### src/rtl/alu_pkg.sv
// rtl/alu_pkg.sv - shared types and sizes for seq_alu; ALU_DIV_EN selects the iterative divider.
package alu_pkg;
  localparam int WIDTH      = 16;
  localparam int RES_WIDTH  = 17;
  localparam int ITER_COUNT = 16;

  typedef enum logic [2:0] {
    OP_ADD  = 3'b000,
    OP_SUB  = 3'b001,
    OP_MUL  = 3'b010,
    OP_DIV  = 3'b011,
    OP_AND  = 3'b100,
    OP_OR   = 3'b101,
    OP_XOR  = 3'b110,
    OP_PASS = 3'b111
  } opcode_e;

  typedef enum logic [1:0] {
    S_IDLE,
    S_EXEC,
    S_DONE,
    S_HOLD
  } state_e;

  function automatic logic is_iter(input opcode_e op);
`ifdef ALU_DIV_EN
    return (op == OP_MUL) || (op == OP_DIV);
`else
    return (op == OP_MUL);
`endif
  endfunction
endpackage

### src/rtl/alu_muldiv_core.sv
// rtl/alu_muldiv_core.sv - 16-step shift-add multiplier; restoring divider only when ALU_DIV_EN is defined.
module alu_muldiv_core
  import alu_pkg::*;
(
  input  logic             clk,
  input  logic             reset,
  input  logic             go,
`ifdef ALU_DIV_EN
  input  logic             is_div,
`endif
  input  logic [WIDTH-1:0] a,
  input  logic [WIDTH-1:0] b,
  output logic             busy,
  output logic             finish,
  output logic [WIDTH-1:0] res_lo,
  output logic [WIDTH-1:0] res_hi
);
  logic [WIDTH-1:0] hi_q, hi_d, lo_q, lo_d, opnd_q, opnd_d;
  logic [4:0]       cnt_q, cnt_d;
  logic             busy_q, busy_d;
  logic [WIDTH:0]   mul_sum;
`ifdef ALU_DIV_EN
  logic             div_q, div_d;
  logic [WIDTH:0]   shifted;
`endif

  // hi holds partial product / remainder, lo holds multiplier / quotient bits
  always_comb begin
    hi_d    = hi_q;
    lo_d    = lo_q;
    opnd_d  = opnd_q;
    cnt_d   = cnt_q;
    busy_d  = busy_q;
    mul_sum = {1'b0, hi_q} + (lo_q[0] ? {1'b0, opnd_q} : {(WIDTH+1){1'b0}});
`ifdef ALU_DIV_EN
    div_d   = div_q;
    shifted = {hi_q, lo_q[WIDTH-1]};
`endif
    if (go) begin
      hi_d   = '0;
      lo_d   = b;
      opnd_d = a;
      cnt_d  = 5'(ITER_COUNT);
      busy_d = 1'b1;
`ifdef ALU_DIV_EN
      div_d  = is_div;
      if (is_div) begin
        lo_d   = a;
        opnd_d = b;
      end
`endif
    end else if (busy_q) begin
      cnt_d  = cnt_q - 5'd1;
      busy_d = (cnt_q != 5'd1);
      hi_d   = mul_sum[WIDTH:1];
      lo_d   = {mul_sum[0], lo_q[WIDTH-1:1]};
`ifdef ALU_DIV_EN
      if (div_q) begin
        if (shifted >= {1'b0, opnd_q}) begin
          hi_d = shifted[WIDTH-1:0] - opnd_q;
          lo_d = {lo_q[WIDTH-2:0], 1'b1};
        end else begin
          hi_d = shifted[WIDTH-1:0];
          lo_d = {lo_q[WIDTH-2:0], 1'b0};
        end
      end
`endif
    end
  end

  always_ff @(posedge clk or negedge reset) begin
    if (!reset) begin
      hi_q   <= '0;
      lo_q   <= '0;
      opnd_q <= '0;
      cnt_q  <= '0;
      busy_q <= 1'b0;
`ifdef ALU_DIV_EN
      div_q  <= 1'b0;
`endif
    end else begin
      hi_q   <= hi_d;
      lo_q   <= lo_d;
      opnd_q <= opnd_d;
      cnt_q  <= cnt_d;
      busy_q <= busy_d;
`ifdef ALU_DIV_EN
      div_q  <= div_d;
`endif
    end
  end

  // Results are exported from the final step's next-state so the top can register them on that edge
  assign busy   = busy_q;
  assign finish = busy_q && (cnt_q == 5'd1);
  assign res_lo = lo_d;
  assign res_hi = hi_d;
endmodule

### src/rtl/seq_alu.sv
// rtl/seq_alu.sv - sequential 16-bit ALU: control FSM and single-cycle ops; DIV is iterative only with ALU_DIV_EN.
module seq_alu
  import alu_pkg::*;
(
  input  logic                 clk,
  input  logic                 reset,
  input  logic                 start,
  input  logic [2:0]           opcode,
  input  logic [WIDTH-1:0]     a,
  input  logic [WIDTH-1:0]     b,
  output logic [RES_WIDTH-1:0] result_low,
  output logic [RES_WIDTH-1:0] result_high,
  output logic                 done
);
  state_e               state_q, state_d;
  opcode_e              op_q, op_d, op_in;
  logic [WIDTH-1:0]     a_q, a_d, b_q, b_d;
  logic [RES_WIDTH-1:0] res_lo_q, res_lo_d, res_hi_q, res_hi_d;
  logic                 done_q, done_d;
  logic [RES_WIDTH-1:0] sum, diff;
  logic                 core_go, core_busy, core_finish;
  logic [WIDTH-1:0]     core_lo, core_hi;

  assign op_in = opcode_e'(opcode);

  alu_muldiv_core u_core (
    .clk    (clk),
    .reset  (reset),
    .go     (core_go),
`ifdef ALU_DIV_EN
    .is_div (op_in == OP_DIV),
`endif
    .a      (a),
    .b      (b),
    .busy   (core_busy),
    .finish (core_finish),
    .res_lo (core_lo),
    .res_hi (core_hi)
  );

  always_comb begin
    state_d  = state_q;
    op_d     = op_q;
    a_d      = a_q;
    b_d      = b_q;
    res_lo_d = res_lo_q;
    res_hi_d = res_hi_q;
    done_d   = 1'b0;
    core_go  = 1'b0;
    sum      = {1'b0, a_q} + {1'b0, b_q};
    diff     = {1'b0, a_q} - {1'b0, b_q};
    case (state_q)
      S_IDLE: begin
        if (start) begin
          op_d    = op_in;
          a_d     = a;
          b_d     = b;
          state_d = S_EXEC;
          core_go = is_iter(op_in) && !core_busy;
        end
      end
      S_EXEC: begin
        if (is_iter(op_q)) begin
          if (core_finish) begin
            state_d  = S_DONE;
            res_lo_d = {1'b0, core_lo};
            res_hi_d = {1'b0, core_hi};
            if (op_q == OP_DIV && b_q == '0) begin
              res_lo_d = {1'b0, {WIDTH{1'b1}}};
              res_hi_d = {1'b1, a_q};
            end
          end
        end else begin
          state_d  = S_DONE;
          res_hi_d = '0;
          case (op_q)
            OP_ADD:  res_lo_d = sum;
            OP_SUB:  res_lo_d = diff;
            OP_AND:  res_lo_d = {1'b0, a_q & b_q};
            OP_OR:   res_lo_d = {1'b0, a_q | b_q};
            OP_XOR:  res_lo_d = {1'b0, a_q ^ b_q};
            OP_PASS: res_lo_d = {1'b0, a_q};
            OP_DIV: begin
              res_lo_d = '0;
              res_hi_d = {1'b1, {WIDTH{1'b0}}};
            end
            default: res_lo_d = '0;
          endcase
        end
      end
      S_DONE: begin
        done_d  = 1'b1;
        state_d = start ? S_HOLD : S_IDLE;
      end
      S_HOLD: begin
        if (!start) state_d = S_IDLE;
      end
      default: state_d = S_IDLE;
    endcase
  end

  always_ff @(posedge clk or negedge reset) begin
    if (!reset) begin
      state_q  <= S_IDLE;
      op_q     <= OP_ADD;
      a_q      <= '0;
      b_q      <= '0;
      res_lo_q <= '0;
      res_hi_q <= '0;
      done_q   <= 1'b0;
    end else begin
      state_q  <= state_d;
      op_q     <= op_d;
      a_q      <= a_d;
      b_q      <= b_d;
      res_lo_q <= res_lo_d;
      res_hi_q <= res_hi_d;
      done_q   <= done_d;
    end
  end

  assign result_low  = res_lo_q;
  assign result_high = res_hi_q;
  assign done        = done_q;
endmodule
### config.mk
export PLATFORM = ihp-sg13g2
export DESIGN_NAME = seq_alu
export DESIGN_NICKNAME = d
export VERILOG_FILES = /design/src/rtl/alu_pkg.sv /design/src/rtl/alu_muldiv_core.sv /design/src/rtl/seq_alu.sv
export SDC_FILE = /design/constraint.sdc
export NUM_CORES = 1
export LEC_CHECK = 0
export ABC_CLOCK_PERIOD_IN_PS = 2200
export BUFFER_PORTS_ARGS = -buffer_cell sg13g2_buf_4
export CORE_ASPECT_RATIO = 0.8
export CORE_MARGIN = 25
export CORE_UTILIZATION = 50
export DETAILED_ROUTE_END_ITERATION = 8
export GPL_ROUTABILITY_DRIVEN = 0
export PLACE_DENSITY = 0.76
export SLEW_MARGIN = 10
export SYNTH_ARGS = -nofsm -noshare
export SYNTH_HDL_FRONTEND = slang
export SYNTH_HIERARCHICAL = 1
export SYNTH_SLANG_ARGS = --single-unit
export TNS_END_PERCENT = 100
### constraint.sdc
create_clock -name clk -period 2.2 [get_ports clk]
set_input_delay 0.22 -clock clk [delete_from_list [all_inputs] [get_ports clk]]
set_output_delay 0.22 -clock clk [all_outputs]
set_load 0.005 [all_outputs]
==> metrics.md, run 1 <==
| Metric | Value |
|---|---|
| CP endpoint kind | `register` |
| Post-DP HPWL | `roughly 28000 um` |
| Violated checks | `fanout limit` |
| Avg Cell Area, Syn | `14.2 um^2` |
| Pwr Density | `between 700 and 800 mW/mm^2` |
| Routed len/inst | `roughly 28 um` |
| Fin nets | `approximately 1400` |
| Sequential standard cell area | `0.00619 mm^2` |
| Synth Cell Area | `~0.016 mm^2` |
| First element of the critical path | `b_q[2]` |
| Die X | `between 200 and 250 um` |
| Final min period | `between 2 and 2.5 ns` |
| Peak supply drop | `0.0110 V` |
| Final setup fails | `0` |
| Reg2Reg Setup Slack | `about 0.064 ns` |
| Initial antenna violation count | `0` |
| R2r startpoint | `b_q[2]` |
| Metal3 WL | `roughly 18000 um` |
| CTS tree | `done` |
| WS Path Type | `register to register` |
| Status | `finished, violations left` |
| Die height | `208 um` |
| Routed Wire Length | `37300 um` |
| N_taps | `0` |
| Actual slew at the worst max-slew pin | `about 0.36 ns` |
| Post-synth cell types | `33` |
| Final hold vios | `0` |
| CP max FO | `8` |
| Routed length on Metal4 | `between 1500 and 2000 um` |
| Post-route clock period utilization | `97.1%` |
| Post-DP Area | `0.0169 mm^2` |
| Multi-input logic area | `0.00830 mm^2` |
| Metal2 wire length | `between 15000 and 20000 um` |
| GRT Total Usage | `a little under a tenth` |
| RSZ-0062 raised after global routing | `yes` |
| Critical Path RT | `2.46 ns` |
| TritonRoute pass-1 iters | `5` |
| Max Clock Skew | `0.0119 ns` |
| Post-Syn Instances | `around 1100` |
| H-tree depth | `5` |
| Syn-to-layout area delta | `21.6%` |
| Vias in the first global route | `roughly 8400` |
| Layout cell share with drive strength beyond 1 | `between 10% and 20%` |
| Register bit total from synthesis | `126` |
| Max-fanout violation count | `1` |
| Maximum buffer depth of the clock tree | `3` |
| Hold endpoint | `b_q[9]` |
| Largest net degree at the start of global routing | `17` |
| Global-route wire length before repair | `approximately 57000 um` |
| Design Power | `14.9 mW` |
| Die area | `between 0.05 and 0.06 mm^2` |
| Min-Delay Path Class | `input pin to register` |
| DR iter-0 viols | `589` |
| Clk pin slew, worst setup/hold paths | `roughly 0.030 ns` |
| Total grt overflow | `0` |
| Number of max-cap violations | `0` |
| Pre-CTS setup slack | `-0.0919 ns` |
| Hold path depth | `3` |
| Crit path DAT | `~2.4 ns` |
| Vias | `8616` |
| Critical path startpoint category | `register` |
| Min-delay src | `b[9]` |
| Row count | `about 40` |
| R2R Path End | `result_low[15]` |
| Clock Sinks | `~130` |
| Num CTS Buffers | `49` |
| Post-synthesis sequential area ratio | `around 40%` |
| Worst-Skew Late Latency | `between 0.3 and 0.4 ns` |
| Fin area | `approximately 0.019 mm^2` |
| Worst reg2reg path depth | `15` |
| Pins Over Slew Limit | `0` |
| Warnings, synthesis | `4` |
| # diodes | `0` |
| Final WS setup | `0.0645 ns` |
| Fillers | `between 1500 and 2000` |
| Static leakage | `around 850 nW` |
| Syn Nets | `1134` |
| Fmax | `0.468 GHz` |
| Ys flop type | `dfrbpq_1` |
| Via-per-instance ratio | `approximately 6.6` |
| Max_slew headroom | `around 86%` |
| Port buffer count | `72` |
| Clk root buf | `buf_8` |
| Boundary pin count | `73` |
| Routed Antenna Nets | `0` |
| Total core area | `about 0.03 mm^2` |
| Detailed-route DRC error count | `0` |
| Initial cell density of the core | `51.1%` |
-- cell usage after synthesis (7+ instances only) --
cell type / number / share of area [%]
and2_1: 32 / 1.9
buf_2: 7 / 0.41
nand3_1: 39 / 2.3
a21o_1: 23 / 1.9
a21oi_1: 74 / 4.3
dfrbpq_1: 126 / 40
inv_1: 59 / 2.1
nor2_1: 84 / 3.9
a221oi_1: 22 / 2.1
nor3_1: 23 / 1.3
mux2_1: 38 / 4.4
or2_1: 14 / 0.82
nand2_1: 110 / 5.1
and3_1: 7 / 0.57
a22oi_1: 37 / 2.6
o21ai_1: 157 / 9.1
buf_1: 74 / 3.4
nand4_1: 19 / 1.3
xnor2_1: 49 / 4.6
nand2b_1: 24 / 1.4
nor2b_1: 15 / 0.87
xor2_1: 17 / 1.6
-- critical path, stage by stage, from the launching register on --
cell and delay, ns:
dfrbpq_1 0.19, buf_2 0.12, nor4_2 0.23, a221oi_1 0.09, a22oi_1 0.15, nor2_1 0.07, or3_1 0.15, o21ai_1 0.13
o21ai_1 0.08, buf_2 0.11, a21oi_1 0.08, and3_2 0.20, buf_1 0.10, nand4_1 0.13, nand4_1 0.08, mux2_1 0.11
-- metal layers --
layer   global-route usage (%)  vias to the layer above  share of wire (%)
Metal2                    21.8                     3939                 48
Metal1                       -                     4314                  -
Metal4                   0.300                       17                5.0
Metal3                    16.4                      346                 47
Metal5                       0                        -               0.32
-- worst max-delay path by stage --
stage                 endpoint
2_1_floorplan  result_high[15]
5_1_grt         result_low[16]
3_5_place_dp    result_low[16]
3_3_place_gp    result_low[16]
4_1_cts         result_low[14]
6_report        result_low[15]
-- cell families after synthesis --
group / synth area share (%)
DFF: 39.6
buffers and inverters: 7.50
xor gates and xnor gates: 6.15
and+or+nand+nor: 22.3
muxes: 4.43
AOI/OAI and AO/OA: 20.0
-- cell usage in the layout (no fill, tap or decap), types with 2 or more instances in the layout --
cell type,n
o21ai_1,157
buf_1,147
dfrbpq_1,118
nand2_1,108
nor2_1,83
buf_4,73
a21oi_1,71
inv_1,60
xnor2_1,49
nand3_1,39
mux2_1,38
a22oi_1,37
buf_8,35
and2_1,31
nand2b_1,24
a21o_1,23
nor3_1,22
a221oi_1,22
buf_2,22
nand4_1,19
xor2_1,17
buf_16,16
nor2b_1,15
dlygate4sd3_1,14
or2_1,13
dfrbpq_2,8
or3_1,6
nand3b_1,6
nor2_2,5
and3_1,5
nor4_2,4
and4_1,4
nor4_1,3
nor3_2,3
a21oi_2,3
or4_1,3
nand2_2,2
and3_2,2
-- report_power, final --
part	total (mW)	switching, mW	internal [mW]
Clock	3.05	0.898	2.16
Sequential	5.26	0.707	4.55
Combinational	6.59	3.70	2.88
Total	14.9	5.31	9.59
-- layout make-up --
cell class | instances | area share (%)
Clock inverter | 2 | 0.0575
Inverter | 60 | 1.80
Timing Repair Buffer | 258 | 13.7
Sequential cell | 126 | 32.7
Clock buffer | 49 | 7.94
Multi-Input combinational cell | 817 | 43.8
-- registers in the layout (all words and copies together), names as in the netlist --
signal         flops
state_q            2
u_core/lo_q       16
u_core/hi_q       16
u_core/cnt_q       5
u_core/busy        1
done               1
a_q               16
b_q               16
result_high       17
u_core/opnd_q     16
result_low        17
op_q               3
-- stage by stage --
step	setup TNS (ns)	hold slack (ns)	util [%]	std cells
6_report	0	0.0258	62.1	1312
5_1_grt	-0.202	-0.000697	62.1	1312
4_1_cts	0	0.00186	60.9	1283
3_5_place_dp	-0.255	0.270	55.5	1224
3_3_place_gp	-0.00381	0.256	55.5	1224
2_1_floorplan	0	0.240	-	1096
-- timing repair --
action,4_1_cts,5_1_grt
hold buffers,5,9
setup endpoints to repair,5,15
hold endpoints to repair,5,10
pin swaps,3,25
setup buffers,3,20
gates resized for setup,7,21
Note: power is estimated with default switching activity, not from simulation.
==> run 2: changes to the inputs <==
--- a/config.mk
+++ b/config.mk
@@ -5,6 +5,7 @@
 export SDC_FILE = /design/constraint.sdc
 export NUM_CORES = 1
 export LEC_CHECK = 0
+export ABC_AREA = 1
 export ABC_CLOCK_PERIOD_IN_PS = 2200
 export BUFFER_PORTS_ARGS = -buffer_cell sg13g2_buf_4
 export CORE_ASPECT_RATIO = 0.8
@@ -12,7 +13,8 @@
 export CORE_UTILIZATION = 50
 export DETAILED_ROUTE_END_ITERATION = 8
 export GPL_ROUTABILITY_DRIVEN = 0
-export PLACE_DENSITY = 0.76
+export PLACE_DENSITY = 0.77
+export SETUP_SLACK_MARGIN = 0.3
 export SLEW_MARGIN = 10
 export SYNTH_ARGS = -nofsm -noshare
 export SYNTH_HDL_FRONTEND = slang
==> run 2 against run 1 <==
- clock skew down 0.0049 ns
- flip-flop and latch count unchanged
- critical path type unchanged
- largest cell class unchanged
- highest routed layer unchanged
- global-route usage down 0.054 points
- via count down 5.4%
- largest power group unchanged
- area after synthesis down 14%
- critical endpoint is now result_low[3]
- wire length down 9.0%
- total power down 1.2%
- the flow finishes with violations (fanout limit, setup timing)
- critical path depth up 12
==> metrics.md, run 2 <==
| Metric | Value |
|---|---|
| Pwr Density | `817 mW/mm^2 (+3.9%)` |
| WS Path Type | `register to register` |
| Syn-to-layout area delta | `35.0%` |
| Initial antenna violation count | `0 (unchanged)` |
| Grt Metal3 use | `14.8% (-1.6 points)` |
| Actual slew at the worst max-slew pin | `0.425 ns (+0.0629 ns)` |
| Psw | `5.04 mW (-5.1%)` |
| Max-fanout violation count | `1 (unchanged)` |
| Clk pin slew, worst setup/hold paths | `0.03 ns (about the same)` |
| Detailed-route DRC error count | `0 (unchanged)` |
| Top cells by count, synth | `nand2_1 (145), o21ai_1 (142), inv_1 (134)` |
| Fillers | `1216 (-24%)` |
| DR iter-0 viols | `517 (-12%)` |
| GR peak layer | `Metal2` |
| Post-route clock period utilization | `110% (+13 points)` |
| R2r startpoint | `b_q[0]` |
| Ys flop type | `dfrbpq_1` |
| Post-synthesis sequential area ratio | `46.3% (+6.6 points)` |
| Maximum buffer depth of the clock tree | `3 (unchanged)` |
| Final WS setup | `-0.223 ns (-0.287 ns)` |
| Num CTS Buffers | `49 (unchanged)` |
| Fin nets | `1365 (+1.1%)` |
| RSZ-0062 raised after global routing | `yes` |
| Die X | `233 um (-6.0%)` |
| Via-per-instance ratio | `6.14 (-6.5%)` |
| Ranking of synthesized cells by area | `dfrbpq_1 (46%), o21ai_1 (9.7%), nand2_1 (7.9%), inv_1 (5.5%), a21oi_1 (4.8%)` |
| Post-Syn Instances | `971 (-11%)` |
| Min-Delay Path Class | `input pin to register` |
| Port buffer count | `72 (unchanged)` |
| # diodes | `0 (unchanged)` |
| Clock network power share | `20.6% (about the same)` |
| Area share of the largest cell type after synthesis | `46.3% (+6.6 points)` |
| Critical Path RT | `2.43 ns (-0.03 ns)` |
| Routed Wire Length | `33900 um (-9.0%)` |
| Final hold slack | `0.0187 ns (-0.00706 ns)` |
| CP max FO | `6 (-2)` |
| Clk root buf | `buf_8` |
| Routed len/inst | `25.6 um (-10%)` |
| Row count | `38 (-7.3%)` |
| Die height | `196 um (-5.7%)` |
| Initial cell density of the core | `51.0% (about the same)` |
| Warnings, synthesis | `4 (unchanged)` |
| Vias | `8149 (-5.4%)` |
| H-tree depth | `5 (unchanged)` |
| CP endpoint kind | `register` |
| Final min period | `2.42 ns (+0.287 ns)` |
| Largest net degree at the start of global routing | `17 (unchanged)` |
| Commonest cells after routing, fill and taps aside | `buf_1 (237), o21ai_1 (142), inv_1 (128)` |
| Total grt overflow | `0 (unchanged)` |
| Die area | `0.0456 mm^2 (-11%)` |
| Fmax | `0.413 GHz (-12%)` |
| N_taps | `0 (unchanged)` |
| Critical path startpoint category | `register` |
| GRT Total Usage | `9.40% (-0.054 points)` |
| Syn Nets | `1009 (-11%)` |
| Static leakage | `658 nW (-23%)` |
| Routed Antenna Nets | `0 (unchanged)` |
| Register bit total from synthesis | `126 (unchanged)` |
| Sw frac | `34.2% (-1.4 points)` |
| Vias in the first global route | `7592 (-10%)` |
| Final setup fails | `13 (+13)` |
| Global-route wire length before repair | `50600 um (-11%)` |
| Min-delay src | `b[14]` |
| Crit path DAT | `2.66 ns (+0.26 ns)` |
| Pint | `9.68 mW (+0.92%)` |
| CTS tree | `done` |
| Reg power frac | `34.7% (-0.6 points)` |
| Status | `finished, violations left` |
| Pre-CTS setup slack | `-0.0264 ns (+0.0655 ns)` |
| Most common cell in the synthesized netlist | `nand2_1` |
| TritonRoute pass-1 iters | `5 (unchanged)` |
| Total core area | `0.0261 mm^2 (-14%)` |
| Peak supply drop | `0.0198 V (+79%)` |
| GR Util Metal4 | `0.618% (+0.32 points)` |
| Max_slew headroom | `83.1% (-2.5 points)` |
| Multi-input logic area | `0.00623 mm^2 (-25%)` |
| Max Clock Skew | `0.00701 ns (-0.00490 ns)` |
| Post-DP HPWL | `22500 um (-19%)` |
| Number of max-cap violations | `0 (unchanged)` |
| Area leader, netlist | `dfrbpq_1` |
| Metal2 Usage GRT | `23.2% (+1.4 points)` |
| Commonest non-fill, non-tap cell in the layout | `buf_1` |
| Synth Cell Area | `0.0133 mm^2 (-14%)` |
| Layout cell share with drive strength beyond 1 | `18.7% (+5.1 points)` |
| First element of the critical path | `b_q[0]` |
| Final hold vios | `0 (unchanged)` |
| Logic pwr share | `44.7% (+0.5 points)` |
| Boundary pin count | `73 (unchanged)` |
| Worst-Skew Late Latency | `0.37 ns (about the same)` |
| Avg Cell Area, Syn | `13.7 um^2 (-3.3%)` |
| Clock Sinks | `126 (unchanged)` |
| Violated checks | `fanout limit, setup timing` |
| Sequential standard cell area | `0.00618 mm^2 (about the same)` |
| Pins Over Slew Limit | `0 (unchanged)` |
| Post-synth cell types | `30 (-9.1%)` |
==> run 2: what timing repair did <==
| item | CTS | global route |
|---|---|---|
| hold buffers | 0 | 2 |
| setup buffers | 137 | 46 |
| pin swaps | 26 | 50 |
| hold endpoints to repair | 0 | 2 |
| gates resized for setup | 23 | 71 |
| endpoints found under the setup margin | 37 | 44 |
==> run 2: cell families after synthesis <==
| family | count (synthesis) | synth area share, % |
|---|---|---|
| compound gates | 243 | 17.2 |
| xor+xnor | 21 | 2.29 |
| buf+inv | 180 | 8.56 |
| flops | 126 | 46.3 |
| mux | 10 | 1.36 |
| simple gates | 391 | 24.4 |
==> run 2: power groups by stage <==
| stage | sequential [mW] | clock, mW | combinational, mW |
|---|---|---|---|
| 2_1_floorplan | 4.94 | 0 | 3.44 |
| 3_3_place_gp | 5.07 | 0 | 4.66 |
| 3_5_place_dp | 5.09 | 0 | 4.79 |
| 4_1_cts | 5.08 | 3.02 | 5.59 |
| 5_1_grt | 5.19 | 3.15 | 7.19 |
| 6_report | 5.11 | 3.03 | 6.58 |
==> run 2: routing by layer <==
layer | vias up | wire (um)
Metal5 | - | 53
Metal4 | 8 | 2410
Metal2 | 3751 | 16900
Metal3 | 398 | 14600
Metal1 | 3992 | -
==> run 2: path summary, 6_finish.rpt <==
| check | end | slack (ns) | depth (start not counted) |
|---|---|---|---|
| setup / recovery | result_low[3] | -0.22 | 27 |
| hold reg to reg | done | 0.28 | 1 |
| setup reg to reg | result_low[3] | -0.22 | 27 |
| max in group asynchronous | u_core/lo_q[13] | 1.43 | 4 |
| hold / removal | b_q[14] | 0.02 | 3 |
| min in group asynchronous | a_q[11] | 0.08 | 1 |
==> run 2: worst max-delay path: stages (launching register included) <==
cell	delay [ns]
dfrbpq_2	0.19
buf_1	0.13
nand2_1	0.07
nand2_1	0.06
nand3_1	0.13
a21oi_2	0.13
nand2_2	0.09
nand3_1	0.09
buf_1	0.09
buf_1	0.06
buf_1	0.06
buf_1	0.06
buf_1	0.06
buf_1	0.07
buf_1	0.06
buf_1	0.07
buf_1	0.07
buf_1	0.07
buf_1	0.08
buf_1	0.07
buf_1	0.06
buf_1	0.06
buf_1	0.07
buf_1	0.07
nand2_1	0.05
o21ai_1	0.12
nor2_1	0.06
a22oi_1	0.07
==> run 2: stage by stage <==
stage	setup TNS [ns]	area, um^2	utilization [%]	std cells	power, mW
2_1_floorplan	0	13400	-	971	8.38
3_3_place_gp	0	14700	56.4	1091	9.73
3_5_place_dp	-0.0264	14700	56.4	1091	9.88
4_1_cts	0	17400	66.5	1279	13.7
5_1_grt	-5.35	18000	68.9	1327	15.5
6_report	-1.47	18000	68.9	1327	14.7
==> run 2: final cells by class <==
type | instances | share of cell area, %
Clock buffer | 49 | 8.35
Clock inverter | 2 | 0.0604
Inverter | 135 | 4.19
Multi-Input combinational cell | 665 | 34.6
Sequential cell | 126 | 34.3
Timing Repair Buffer | 350 | 18.5
==> run 3: changes to the inputs <==
--- a/config.mk
+++ b/config.mk
@@ -6,14 +6,14 @@
 export NUM_CORES = 1
 export LEC_CHECK = 0
 export ABC_AREA = 1
-export ABC_CLOCK_PERIOD_IN_PS = 2200
+export ABC_CLOCK_PERIOD_IN_PS = 2600
 export BUFFER_PORTS_ARGS = -buffer_cell sg13g2_buf_4
 export CORE_ASPECT_RATIO = 0.8
 export CORE_MARGIN = 25
 export CORE_UTILIZATION = 50
 export DETAILED_ROUTE_END_ITERATION = 8
 export GPL_ROUTABILITY_DRIVEN = 0
-export PLACE_DENSITY = 0.77
+export PLACE_DENSITY_LB_ADDON = 0.2
 export SETUP_SLACK_MARGIN = 0.3
 export SLEW_MARGIN = 10
 export SYNTH_ARGS = -nofsm -noshare
==> constraint.sdc (replaced) <==
create_clock -name clk -period 2.6 [get_ports clk]
set_input_delay 0 -clock clk [delete_from_list [all_inputs] [get_ports clk]]
set_output_delay 0 -clock clk [all_outputs]
set_load 0.005 [all_outputs]
==> run 3 against run 2 <==
- the flow finishes with violations (fanout limit)
- cell count is 9.3% lower
- global-route usage is 0.46 points lower
- wire length is 7.6% lower
- sequential share of layout area is 1.5 points higher
- setup slack better by 0.51 ns
- first-iteration DRC count is 17% lower
- non-clock buffer count is 123 lower
- worst hold slack better by 0.027 ns
- critical path depth is 3 lower
- clock skew hardly changed
- register-to-register slack better by 0.51 ns
- critical path type unchanged
- largest cell class is now sequential cells
==> metrics.md, run 3 (synthesis gave the netlist of run 2 again) <==
| Metric | Value |
|---|---|
| Status | `finished, violations left` |
| Violated checks | `fanout limit` |
| Die X | `233 um (unchanged)` |
| Clock Sinks | `126 (unchanged)` |
| Cells after DPL | `1076 (-1.4%)` |
| Reg power frac | `38.4% (+3.7 points)` |
| Max Clock Skew | `0.00701 ns (+0.00000824 ns)` |
| H-tree depth | `5 (unchanged)` |
| Psw | `3.75 mW (-26%)` |
| Final hold vios | `0 (unchanged)` |
| Min-Delay Path Class | `input pin to asynchronous set/reset pin` |
| Peak supply drop | `0.0134 V (-32%)` |
| Routed Wire Length | `31300 um (-7.6%)` |
| Layout cell share with drive strength beyond 1 | `15.9% (-2.7 points)` |
| Port buffer count | `72 (unchanged)` |
| Max-fanout violation count | `1 (unchanged)` |
| Layout Cells excl Fill | `1204 (-9.3%)` |
| Total grt overflow | `0 (unchanged)` |
| Row count | `38 (unchanged)` |
| Clock network power share | `22.8% (+2.2 points)` |
| Sw frac | `33.2% (-1.0 points)` |
| Pwr Density | `654 mW/mm^2 (-20%)` |
| Largest net degree at the start of global routing | `17 (unchanged)` |
| Num CTS Buffers | `49 (unchanged)` |
| Die height | `196 um (unchanged)` |
| Fillers | `1275 (+4.9%)` |
| First element of the critical path | `b_q[0]` |
| R2R Path End | `result_low[16]` |
| Clk root buf | `buf_8` |
| Clk pin slew, worst setup/hold paths | `0.03 ns (about the same)` |
| Syn-to-layout area delta | `29.5%` |
| Initial antenna violation count | `0 (unchanged)` |
| Fmax | `0.433 GHz (+4.8%)` |
| DR iter-0 viols | `431 (-17%)` |
| WS Path Type | `register to register` |
| Max_slew headroom | `84.2% (+1.1 points)` |
| Routed length on Metal4 | `1250 um (-48%)` |
| Die area | `0.0456 mm^2 (unchanged)` |
| RSZ-0062 raised after global routing | `yes` |
| Post-route clock period utilization | `88.9% (-21 points)` |
| Logic pwr share | `38.8% (-5.9 points)` |
| Vias | `7336 (-10%)` |
| CP max FO | `6 (unchanged)` |
| TritonRoute pass-1 iters | `5 (unchanged)` |
| CP endpoint kind | `register` |
| CTS tree | `done` |
| Global-route wire length before repair | `48100 um (-5.0%)` |
| Post-DP HPWL | `22700 um (+0.58%)` |
| Boundary pin count | `73 (unchanged)` |
| Final min period | `2.31 ns (-0.111 ns)` |
| Fin Setup TNS | `0 ns (+1.47 ns)` |
| Commonest cells after routing, fill and taps aside | `o21ai_1 (142), nand2_1 (133), inv_1 (130)` |
| Crit path DAT | `2.56 ns (-0.10 ns)` |
| Pins Over Slew Limit | `0 (unchanged)` |
| # diodes | `0 (unchanged)` |
| Pint | `7.54 mW (-22%)` |
| Worst reg2reg path depth | `24 (-11%)` |
| R2r startpoint | `b_q[0]` |
| Critical Path End | `result_low[16]` |
| Commonest non-fill, non-tap cell in the layout | `o21ai_1` |
| Maximum buffer depth of the clock tree | `3 (unchanged)` |
| Vias in the first global route | `7278 (-4.1%)` |
| Routed len/inst | `26.0 um (+1.8%)` |
| Critical Path RT | `2.85 ns (+0.42 ns)` |
| Total core area | `0.0261 mm^2 (unchanged)` |
| Multi-input logic area | `0.00612 mm^2 (-1.7%)` |
| Reg2Reg Setup Slack | `0.29 ns (+0.51 ns)` |
| Actual slew at the worst max-slew pin | `0.397 ns (-0.0281 ns)` |
| Metal2 wire length | `15900 um (-6.1%)` |
| N_taps | `0 (unchanged)` |
| Metal3 WL | `14200 um (-2.5%)` |
| Initial cell density of the core | `51.0% (unchanged)` |
| Sequential standard cell area | `0.00618 mm^2 (about the same)` |
| Detailed-route DRC error count | `0 (unchanged)` |
| Critical path startpoint category | `register` |
| Worst-Skew Late Latency | `0.37 ns (about the same)` |
| Fin nets | `1242 (-9.0%)` |
| Via-per-instance ratio | `6.09 (-0.78%)` |
| Final setup fails | `0 (-13)` |
| Number of max-cap violations | `0 (unchanged)` |
| Routed Antenna Nets | `0 (unchanged)` |
| Static leakage | `695 nW (+5.6%)` |
| GRT Total Usage | `8.95% (-0.46 points)` |
## run 3: cell count changes in the layout (fill, tap and decap cells not counted), moves of 3 or more
cell,change
a21oi_1,+3
a21oi_2,-3
buf_1,-128
buf_2,-27
dlygate4sd3_1,+34
inv_2,-3
nand2_1,+17
nand2_2,-17
## run 3: what timing repair did
item / CTS / global route
hold endpoints to repair: 70 / 0
resized for setup: 9 / 43
hold buffers: 36 / 0
setup buffers: 4 / 37
setup endpoints to repair: 29 / 34
pin swaps: 6 / 31
## run 3: how the worst min path moves through the flow
stage / startpoint / end / slack (ns) / cells after the start
after floorplan: reset / a_q[0] / 0.1 / 0
after global placement: b[6] / b_q[6] / 0.17 / 3
after detailed placement: b[5] / b_q[5] / 0.17 / 3
after CTS: reset / a_q[11] / 0.03 / 2
after global routing: reset / b_q[12] / 0.04 / 2
final: reset / a_q[11] / 0.05 / 2
## run 3: power groups by stage
| stage | sequential (mW) | clock [mW] | combinational (mW) |
|---|---|---|---|
| 2_1_floorplan | 4.18 | 0 | 2.90 |
| 3_3_place_gp | 4.31 | 0 | 3.92 |
| 3_5_place_dp | 4.33 | 0 | 3.97 |
| 4_1_cts | 4.32 | 2.58 | 4.08 |
| 5_1_grt | 4.41 | 2.68 | 4.87 |
| 6_report | 4.34 | 2.57 | 4.38 |
## run 3: cell type report
class                   instances  share of cell area (%)
clock buffers                  49                    8.71
clock inverters                 2                  0.0630
inverters                     135                    4.37
multi-input cells             665                    35.4
flip-flops and latches        126                    35.8
repair buffers                227                    15.6
## run 3: critical path, cell delays in order (launching register included)
cell      delay [ns]
dfrbpq_2        0.21
inv_4           0.03
nand3_1         0.09
nand2b_1        0.12
nand2b_1        0.11
nand2b_1        0.12
buf_1           0.09
nand2_1         0.07
xnor2_1         0.10
nand2_2         0.06
and2_1          0.10
nand3_1         0.11
nand2_2         0.06
nand3_1         0.11
nand2_2         0.06
nand3_1         0.12
nand2_2         0.06
nand3_1         0.10
nand2_1         0.07
nand3b_1        0.13
nand2_2         0.06
nand2_2         0.04
nand2_1         0.03
nand3_1         0.07
nand2_1         0.04
## run 3: routing by layer
metal | global-route usage, % | vias to the layer above | share of wire [%]
Metal2 | 21.6 | 3383 | 51
Metal4 | 0.0380 | 4 | 4.0
Metal5 | 0 | - | 0.083
Metal1 | - | 3749 | -
Metal3 | 14.8 | 200 | 45
## run 3: per-stage QoR
step	utilization, %	hold slack, ns	power [mW]	area (um^2)	setup slack [ns]
5_1_grt	66.1	0.0354	12.0	17300	0.107
3_5_place_dp	55.7	0.175	8.30	14600	0.133
2_1_floorplan	-	0.0970	7.08	13300	0.575
3_3_place_gp	55.7	0.171	8.23	14600	0.228
4_1_cts	64.0	0.0324	11.0	16700	0.312
6_report	66.1	0.0460	11.3	17300	0.288
